<file path="config.mk">
export PLATFORM = ihp-sg13g2
export DESIGN_NAME = aes_decrypt_core
export DESIGN_NICKNAME = d
export VERILOG_FILES = /design/src/rtl/aes_pkg.sv /design/src/rtl/aes_inv_round.sv /design/src/rtl/aes_decrypt_core.sv
export SDC_FILE = /design/constraint.sdc
export NUM_CORES = 2
export LEC_CHECK = 0
export BUFFER_PORTS_ARGS = -buffer_cell sg13g2_buf_2
export CAP_MARGIN = 0
export CELL_PAD_IN_SITES_DETAIL_PLACEMENT = 1
export CELL_PAD_IN_SITES_GLOBAL_PLACEMENT = 2
export CORE_ASPECT_RATIO = 1.25
export CORE_MARGIN = 20
export CORE_UTILIZATION = 37
export DETAILED_ROUTE_END_ITERATION = 7
export GPL_ROUTABILITY_DRIVEN = 0
export PLACE_DENSITY_LB_ADDON = 0.25
export SYNTH_ARGS = -nofsm -noshare
export SYNTH_HDL_FRONTEND = slang
export SYNTH_SLANG_ARGS = --single-unit
</file>
<file path="constraint.sdc">
create_clock -name clk -period 3.87 [get_ports clk]
set_clock_uncertainty 0.2 [all_clocks]
set_input_delay 0.774 -clock clk [delete_from_list [all_inputs] [get_ports clk]]
set_output_delay 0.774 -clock clk [all_outputs]
set_load 0.02 [all_outputs]
</file>
<file path="src/rtl/aes_pkg.sv">
// rtl/aes_pkg.sv - shared AES tables, decrypt FSM encoding and GF(2^8) helpers
package aes_pkg;
  localparam int BLOCK_SIZE = 128;

  typedef enum logic [1:0] {ST_IDLE, ST_ROUND, ST_DONE} aes_dec_state_t;

  localparam logic [7:0] SBOX [256] = '{
    8'h63, 8'h7c, 8'h77, 8'h7b, 8'hf2, 8'h6b, 8'h6f, 8'hc5, 8'h30, 8'h01, 8'h67, 8'h2b, 8'hfe, 8'hd7, 8'hab, 8'h76,
    8'hca, 8'h82, 8'hc9, 8'h7d, 8'hfa, 8'h59, 8'h47, 8'hf0, 8'had, 8'hd4, 8'ha2, 8'haf, 8'h9c, 8'ha4, 8'h72, 8'hc0,
    8'hb7, 8'hfd, 8'h93, 8'h26, 8'h36, 8'h3f, 8'hf7, 8'hcc, 8'h34, 8'ha5, 8'he5, 8'hf1, 8'h71, 8'hd8, 8'h31, 8'h15,
    8'h04, 8'hc7, 8'h23, 8'hc3, 8'h18, 8'h96, 8'h05, 8'h9a, 8'h07, 8'h12, 8'h80, 8'he2, 8'heb, 8'h27, 8'hb2, 8'h75,
    8'h09, 8'h83, 8'h2c, 8'h1a, 8'h1b, 8'h6e, 8'h5a, 8'ha0, 8'h52, 8'h3b, 8'hd6, 8'hb3, 8'h29, 8'he3, 8'h2f, 8'h84,
    8'h53, 8'hd1, 8'h00, 8'hed, 8'h20, 8'hfc, 8'hb1, 8'h5b, 8'h6a, 8'hcb, 8'hbe, 8'h39, 8'h4a, 8'h4c, 8'h58, 8'hcf,
    8'hd0, 8'hef, 8'haa, 8'hfb, 8'h43, 8'h4d, 8'h33, 8'h85, 8'h45, 8'hf9, 8'h02, 8'h7f, 8'h50, 8'h3c, 8'h9f, 8'ha8,
    8'h51, 8'ha3, 8'h40, 8'h8f, 8'h92, 8'h9d, 8'h38, 8'hf5, 8'hbc, 8'hb6, 8'hda, 8'h21, 8'h10, 8'hff, 8'hf3, 8'hd2,
    8'hcd, 8'h0c, 8'h13, 8'hec, 8'h5f, 8'h97, 8'h44, 8'h17, 8'hc4, 8'ha7, 8'h7e, 8'h3d, 8'h64, 8'h5d, 8'h19, 8'h73,
    8'h60, 8'h81, 8'h4f, 8'hdc, 8'h22, 8'h2a, 8'h90, 8'h88, 8'h46, 8'hee, 8'hb8, 8'h14, 8'hde, 8'h5e, 8'h0b, 8'hdb,
    8'he0, 8'h32, 8'h3a, 8'h0a, 8'h49, 8'h06, 8'h24, 8'h5c, 8'hc2, 8'hd3, 8'hac, 8'h62, 8'h91, 8'h95, 8'he4, 8'h79,
    8'he7, 8'hc8, 8'h37, 8'h6d, 8'h8d, 8'hd5, 8'h4e, 8'ha9, 8'h6c, 8'h56, 8'hf4, 8'hea, 8'h65, 8'h7a, 8'hae, 8'h08,
    8'hba, 8'h78, 8'h25, 8'h2e, 8'h1c, 8'ha6, 8'hb4, 8'hc6, 8'he8, 8'hdd, 8'h74, 8'h1f, 8'h4b, 8'hbd, 8'h8b, 8'h8a,
    8'h70, 8'h3e, 8'hb5, 8'h66, 8'h48, 8'h03, 8'hf6, 8'h0e, 8'h61, 8'h35, 8'h57, 8'hb9, 8'h86, 8'hc1, 8'h1d, 8'h9e,
    8'he1, 8'hf8, 8'h98, 8'h11, 8'h69, 8'hd9, 8'h8e, 8'h94, 8'h9b, 8'h1e, 8'h87, 8'he9, 8'hce, 8'h55, 8'h28, 8'hdf,
    8'h8c, 8'ha1, 8'h89, 8'h0d, 8'hbf, 8'he6, 8'h42, 8'h68, 8'h41, 8'h99, 8'h2d, 8'h0f, 8'hb0, 8'h54, 8'hbb, 8'h16
  };

  localparam logic [7:0] INV_SBOX [256] = '{
    8'h52, 8'h09, 8'h6a, 8'hd5, 8'h30, 8'h36, 8'ha5, 8'h38, 8'hbf, 8'h40, 8'ha3, 8'h9e, 8'h81, 8'hf3, 8'hd7, 8'hfb,
    8'h7c, 8'he3, 8'h39, 8'h82, 8'h9b, 8'h2f, 8'hff, 8'h87, 8'h34, 8'h8e, 8'h43, 8'h44, 8'hc4, 8'hde, 8'he9, 8'hcb,
    8'h54, 8'h7b, 8'h94, 8'h32, 8'ha6, 8'hc2, 8'h23, 8'h3d, 8'hee, 8'h4c, 8'h95, 8'h0b, 8'h42, 8'hfa, 8'hc3, 8'h4e,
    8'h08, 8'h2e, 8'ha1, 8'h66, 8'h28, 8'hd9, 8'h24, 8'hb2, 8'h76, 8'h5b, 8'ha2, 8'h49, 8'h6d, 8'h8b, 8'hd1, 8'h25,
    8'h72, 8'hf8, 8'hf6, 8'h64, 8'h86, 8'h68, 8'h98, 8'h16, 8'hd4, 8'ha4, 8'h5c, 8'hcc, 8'h5d, 8'h65, 8'hb6, 8'h92,
    8'h6c, 8'h70, 8'h48, 8'h50, 8'hfd, 8'hed, 8'hb9, 8'hda, 8'h5e, 8'h15, 8'h46, 8'h57, 8'ha7, 8'h8d, 8'h9d, 8'h84,
    8'h90, 8'hd8, 8'hab, 8'h00, 8'h8c, 8'hbc, 8'hd3, 8'h0a, 8'hf7, 8'he4, 8'h58, 8'h05, 8'hb8, 8'hb3, 8'h45, 8'h06,
    8'hd0, 8'h2c, 8'h1e, 8'h8f, 8'hca, 8'h3f, 8'h0f, 8'h02, 8'hc1, 8'haf, 8'hbd, 8'h03, 8'h01, 8'h13, 8'h8a, 8'h6b,
    8'h3a, 8'h91, 8'h11, 8'h41, 8'h4f, 8'h67, 8'hdc, 8'hea, 8'h97, 8'hf2, 8'hcf, 8'hce, 8'hf0, 8'hb4, 8'he6, 8'h73,
    8'h96, 8'hac, 8'h74, 8'h22, 8'he7, 8'had, 8'h35, 8'h85, 8'he2, 8'hf9, 8'h37, 8'he8, 8'h1c, 8'h75, 8'hdf, 8'h6e,
    8'h47, 8'hf1, 8'h1a, 8'h71, 8'h1d, 8'h29, 8'hc5, 8'h89, 8'h6f, 8'hb7, 8'h62, 8'h0e, 8'haa, 8'h18, 8'hbe, 8'h1b,
    8'hfc, 8'h56, 8'h3e, 8'h4b, 8'hc6, 8'hd2, 8'h79, 8'h20, 8'h9a, 8'hdb, 8'hc0, 8'hfe, 8'h78, 8'hcd, 8'h5a, 8'hf4,
    8'h1f, 8'hdd, 8'ha8, 8'h33, 8'h88, 8'h07, 8'hc7, 8'h31, 8'hb1, 8'h12, 8'h10, 8'h59, 8'h27, 8'h80, 8'hec, 8'h5f,
    8'h60, 8'h51, 8'h7f, 8'ha9, 8'h19, 8'hb5, 8'h4a, 8'h0d, 8'h2d, 8'he5, 8'h7a, 8'h9f, 8'h93, 8'hc9, 8'h9c, 8'hef,
    8'ha0, 8'he0, 8'h3b, 8'h4d, 8'hae, 8'h2a, 8'hf5, 8'hb0, 8'hc8, 8'heb, 8'hbb, 8'h3c, 8'h83, 8'h53, 8'h99, 8'h61,
    8'h17, 8'h2b, 8'h04, 8'h7e, 8'hba, 8'h77, 8'hd6, 8'h26, 8'he1, 8'h69, 8'h14, 8'h63, 8'h55, 8'h21, 8'h0c, 8'h7d
  };

  function automatic logic [7:0] fn_xtime(input logic [7:0] b);
    return {b[6:0], 1'b0} ^ (b[7] ? 8'h1b : 8'h00);
  endfunction

  function automatic logic [7:0] fn_gf_multiply9(input logic [7:0] b);
    return fn_xtime(fn_xtime(fn_xtime(b))) ^ b;
  endfunction

  function automatic logic [7:0] fn_gf_multiply11(input logic [7:0] b);
    return fn_xtime(fn_xtime(fn_xtime(b))) ^ fn_xtime(b) ^ b;
  endfunction

  function automatic logic [7:0] fn_gf_multiply13(input logic [7:0] b);
    return fn_xtime(fn_xtime(fn_xtime(b))) ^ fn_xtime(fn_xtime(b)) ^ b;
  endfunction

  function automatic logic [7:0] fn_gf_multiply14(input logic [7:0] b);
    return fn_xtime(fn_xtime(fn_xtime(b))) ^ fn_xtime(fn_xtime(b)) ^ fn_xtime(b);
  endfunction
endpackage

</file>
<file path="src/rtl/aes_inv_round.sv">
// rtl/aes_inv_round.sv - one combinational AES inverse round
// InvShiftRows, InvSubBytes, AddRoundKey, then InvMixColumns unless skip_mix.
module aes_inv_round
  import aes_pkg::*;
(
  input  logic [0:BLOCK_SIZE-1] state,
  input  logic [0:BLOCK_SIZE-1] round_key,
  input  logic                  skip_mix,
  output logic [0:BLOCK_SIZE-1] next_state
);

  logic [0:BLOCK_SIZE-1] sub_key;
  logic [0:BLOCK_SIZE-1] mixed;

  function automatic logic [31:0] fn_inv_mix_col(input logic [31:0] col);
    logic [7:0] a0, a1, a2, a3;
    {a0, a1, a2, a3} = col;
    return {fn_gf_multiply14(a0) ^ fn_gf_multiply11(a1) ^ fn_gf_multiply13(a2) ^ fn_gf_multiply9(a3),
            fn_gf_multiply9(a0)  ^ fn_gf_multiply14(a1) ^ fn_gf_multiply11(a2) ^ fn_gf_multiply13(a3),
            fn_gf_multiply13(a0) ^ fn_gf_multiply9(a1)  ^ fn_gf_multiply14(a2) ^ fn_gf_multiply11(a3),
            fn_gf_multiply11(a0) ^ fn_gf_multiply13(a1) ^ fn_gf_multiply9(a2)  ^ fn_gf_multiply14(a3)};
  endfunction

  // Row r of output column c comes from input column (c - r) mod 4.
  always_comb begin
    sub_key = '0;
    for (int c = 0; c < 4; c++) begin
      for (int r = 0; r < 4; r++) begin
        sub_key[8*(4*c+r) +: 8] = INV_SBOX[state[8*(4*((c-r)&3)+r) +: 8]]
                                  ^ round_key[8*(4*c+r) +: 8];
      end
    end
  end

  always_comb begin
    mixed = '0;
    for (int c = 0; c < 4; c++) begin
      mixed[32*c +: 32] = fn_inv_mix_col(sub_key[32*c +: 32]);
    end
  end

  assign next_state = skip_mix ? sub_key : mixed;

endmodule

</file>
<file path="src/rtl/aes_decrypt_core.sv">
// rtl/aes_decrypt_core.sv - iterative AES-128 inverse cipher with valid/ready handshake
// AES_DEC_TWO_ROUNDS_EN: apply two inverse rounds per cycle (5-cycle latency).
module aes_decrypt_core
  import aes_pkg::*;
#(
  parameter int NR      = 10,
  parameter int KS_BITS = (NR + 1) * 128
) (
  input  logic                  clk,
  input  logic                  reset,
  input  logic                  in_valid,
  output logic                  in_ready,
  input  logic [0:BLOCK_SIZE-1] in_data,
  input  logic [0:KS_BITS-1]    key_schedule,
  output logic                  out_valid,
  input  logic                  out_ready,
  output logic [0:BLOCK_SIZE-1] out_data,
  output logic                  busy
);

  aes_dec_state_t        state_q, state_d;
  logic [3:0]            rnd;
  logic [0:BLOCK_SIZE-1] blk;
  logic [0:BLOCK_SIZE-1] round_out;
  logic [0:BLOCK_SIZE-1] rk_a;
  logic [0:BLOCK_SIZE-1] rk_last;
  logic                  last_round;

  assign rk_last = key_schedule[NR*BLOCK_SIZE +: BLOCK_SIZE];
  assign rk_a    = key_schedule[int'(rnd)*BLOCK_SIZE +: BLOCK_SIZE];

`ifdef AES_DEC_TWO_ROUNDS_EN
  localparam logic [3:0] RND_STEP = 4'd2;
  logic [3:0]            rnd_b;
  logic [0:BLOCK_SIZE-1] rk_b;
  logic [0:BLOCK_SIZE-1] mid;

  // Clamp keeps the second key select in range while rnd is idle at 0.
  assign rnd_b      = (rnd == 4'd0) ? 4'd0 : rnd - 4'd1;
  assign rk_b       = key_schedule[int'(rnd_b)*BLOCK_SIZE +: BLOCK_SIZE];
  assign last_round = (rnd <= 4'd1);

  aes_inv_round u_round_a (.state(blk), .round_key(rk_a), .skip_mix(rnd == 4'd0),   .next_state(mid));
  aes_inv_round u_round_b (.state(mid), .round_key(rk_b), .skip_mix(rnd_b == 4'd0), .next_state(round_out));
`else
  localparam logic [3:0] RND_STEP = 4'd1;

  assign last_round = (rnd == 4'd0);

  aes_inv_round u_round_a (.state(blk), .round_key(rk_a), .skip_mix(rnd == 4'd0), .next_state(round_out));
`endif

  always_comb begin
    state_d = state_q;
    case (state_q)
      ST_IDLE:  if (in_valid)   state_d = ST_ROUND;
      ST_ROUND: if (last_round) state_d = ST_DONE;
      ST_DONE:  if (out_ready)  state_d = ST_IDLE;
      default:                  state_d = ST_IDLE;
    endcase
  end

  always_ff @(posedge clk) begin
    if (reset) begin
      state_q  <= ST_IDLE;
      rnd      <= 4'd0;
      blk      <= '0;
      out_data <= '0;
    end else begin
      state_q <= state_d;
      case (state_q)
        ST_IDLE: if (in_valid) begin
          blk <= in_data ^ rk_last;
          rnd <= 4'(NR - 1);
        end
        ST_ROUND: if (last_round) begin
          out_data <= round_out;
          rnd      <= 4'd0;
        end else begin
          blk <= round_out;
          rnd <= rnd - RND_STEP;
        end
        default: ;
      endcase
    end
  end

  assign in_ready  = (state_q == ST_IDLE);
  assign out_valid = (state_q == ST_DONE);
  assign busy      = (state_q != ST_IDLE);

endmodule

</file>
==> metrics.cfg <==
[clocking]
cts_tree = built
htreeDepth = 3
cts_inserted_buffers = 42
max-clock-path-buffers = 3
hold_buffers = 0
cts.sinks = 262
clockRootBuffer = buf_16
clk_pin_slew_worst_paths_ns = 0.03
clk_latency_ns = 0.32

[final_layout]
fillers = 35509
nNetsFinal = 18180
multi_input_area_um2 = 122300
drive_above_1_share = 0.1422
regArea_um2 = 12860
syn_to_final_growth_pct = 6.894

[worst_setup_path]
cp_slowest_cell = xnor2_1
crit_top_cell = xnor2_1
critPathBufInv = 3
crit_start = blk[2]
critPathTopFamily = XOR/XNOR gates
cp-start-kind = flop
critPathArrivalTime_ns = 3.88
worstPathCellList = buf_1 > buf_1 > nand3_1 > and4_1 > nor3_1 > a21oi_1 > a221oi_1 > a21oi_1 > xnor2_1 > xor2_1 > buf_2 > xnor2_1 > xnor2_1 > xnor2_1 > xnor2_1 > a221oi_1
crit_fanout = 8
slowest_delay_ns = 0.40
r2r-start = blk[2]
cp.required_ns = 3.85
worst_setup_path_end_kind = flop
path_class = flop to flop

[route]
initialDrtViolationCount = 19046
drc = 0
dr.pass1.iters = 6
via_per_inst = 8.051
vias = 134466
ant_nets = 0
post_drt_wl_per_cell_um = 58.46
wl_um = 976400

[logic_synthesis]
yosys_warnings = 1
ys_seq_elements = 262
syn_inst = 14034
syn_area_um2 = 166600
syn_area_per_cell_um2 = 11.87
ys_seq_area_frac = 0.07707
yosysTopAreaCell = o21ai_1
synth_flop_cell = dfrbpq_1
ys_types = 42
synth.most_common_cell = o21ai_1
synth.cells.most_frequent = o21ai_1 (2031), a21oi_1 (1480), nand2_1 (1123), nor2_1 (1121), xnor2_1 (817)
yosys-top-cells-area = o21ai_1 (11%), a21oi_1 (8.1%), dfrbpq_1 (7.7%)
yosys.area.top_type_share = 0.1106

[global_route]
grt_pass1_wl_um = 1268000
grt_use_total = 0.2349
grt.overflow.total = 0
grt_pass1_vias = 123319
antenna_found_initial = 97
grt_max_degree = 9

[timing]
slew_headroom = 0.6962
fmax_mhz = 255.9
fin_crit_ns = 3.908
worst_slack_ns = -0.03761
fin_crit_sh = 1.010
worst_pin_slew_ns = 0.7618
setup_viol = 1
drv_fanout = 2
rsz0062_at_grt = yes
slew_violations = 0
finalHoldViolations = 0

[placed_design]
io_buffers = 1670
dp_hpwl_um = 852100
post-place-ws_ns = -0.2203

[floorplan]
fp.dieW_um = 640.1
start_util = 0.3731
ios = 1671
die_h_um = 790.2
core_area_um2 = 446400
num_rows = 197
n_tap_cell = 0
dieArea_um2 = 505800

[run_status]
status = finished with violations
violations = fanout limit, setup timing

[min_path]
hold_start = out_data[119]
hp-class = flop to flop

[flow_run]
drv_cap = 0

cells by family after synthesis:
kind of cell / Yosys count / share of synthesized area
and+or+nand+nor: 4624 / 0.2356
AOI/OAI and AO/OA: 5111 / 0.3134
other: 1 / 0.00004358
xor gates and xnor gates: 1141 / 0.09944
DFF: 262 / 0.07707
muxes: 484 / 0.08460
buffers and inverters: 2411 / 0.1899
layout by cell type (no fill, tap or decap), types with 36 or more instances in the layout:
| cell | instances |
|---|---|
| buf_1 | 2442 |
| buf_2 | 2042 |
| o21ai_1 | 2031 |
| a21oi_1 | 1479 |
| nand2_1 | 1121 |
| nor2_1 | 1116 |
| xnor2_1 | 817 |
| a221oi_1 | 677 |
| a22oi_1 | 659 |
| nor2b_1 | 438 |
| nand2b_1 | 399 |
| nand3_1 | 340 |
| xor2_1 | 324 |
| nor3_1 | 319 |
| mux4_1 | 266 |
| tiehi | 262 |
| a21o_1 | 258 |
| dfrbpq_1 | 251 |
| mux2_1 | 218 |
| or2_1 | 216 |
| and2_1 | 181 |
| inv_1 | 114 |
| nand4_1 | 91 |
| nor4_1 | 80 |
| nand3b_1 | 78 |
| antennanp | 54 |
| buf_16 | 49 |
| nor2b_2 | 44 |
| nor2_2 | 43 |
| or3_1 | 40 |
| inv_2 | 38 |
| buf_4 | 36 |
worst reg2reg max path, stage delays in order, from the launching register on:
cell      delay (ns)
dfrbpq_1        0.29
buf_1           0.24
buf_1           0.27
nand3_1         0.26
and4_1          0.16
nor3_1          0.18
a21oi_1         0.08
a221oi_1        0.24
a21oi_1         0.09
xnor2_1         0.40
xor2_1          0.22
buf_2           0.13
xnor2_1         0.10
xnor2_1         0.25
xnor2_1         0.23
xnor2_1         0.23
a221oi_1        0.18
final cells by class:
type / count / area share
clock inverters: 2 / 0.00006114
flip-flops and latches: 262 / 0.07220
inverters: 161 / 0.005727
repair buffers: 4551 / 0.2106
diodes: 54 / 0.001651
tie cells: 262 / 0.01068
multi-input cells: 11360 / 0.6866
clock buffers: 49 / 0.01248
flip-flops by register name, summed over array words and instances (netlist names):
signal    cells
blk         128
out_data    128
rnd           4
state_q       2
path summary, 6_finish.rpt:
kind | to | slack (ns) | depth (start not counted)
worst max-delay path | blk[13] | -0.04 | 16
worst min register to register | out_data[119] | 0.11 | 2
worst max register to register | blk[13] | -0.04 | 16
worst min-delay path | out_data[119] | 0.11 | 2
per-stage QoR:
step | setup TNS (ns) | cell area (um^2) | std cells | hold slack [ns] | utilization
floorplan | 0 | 168500 | 14295 | 0.1384 | -
global placement | -2.544 | 173800 | 16420 | 0.09171 | 0.3892
detailed placement | -2.801 | 173800 | 16421 | 0.09975 | 0.3892
CTS | -0.01093 | 176200 | 16492 | 0.1104 | 0.3947
global route | -0.8359 | 178000 | 16685 | 0.1153 | 0.3986
finish | -0.03761 | 178100 | 16701 | 0.1067 | 0.3988
per-layer routing:
metal   global-route usage  vias up  routed length, um
Metal1                   -    55028                  -
Metal3              0.3532    13428             405600
Metal5             0.02125        -              31120
Metal4             0.07763     1153             160000
Metal2              0.5057    64857             379700
repair_timing:
item	CTS	global route
resized for setup	7	77
endpoints found under the setup margin	69	98
pin swaps	12	95
setup buffers	20	156
Power is left out: the tool's default activity adds up to more than one toggle a clock period on the data nets, which glitch-free logic cannot reach.
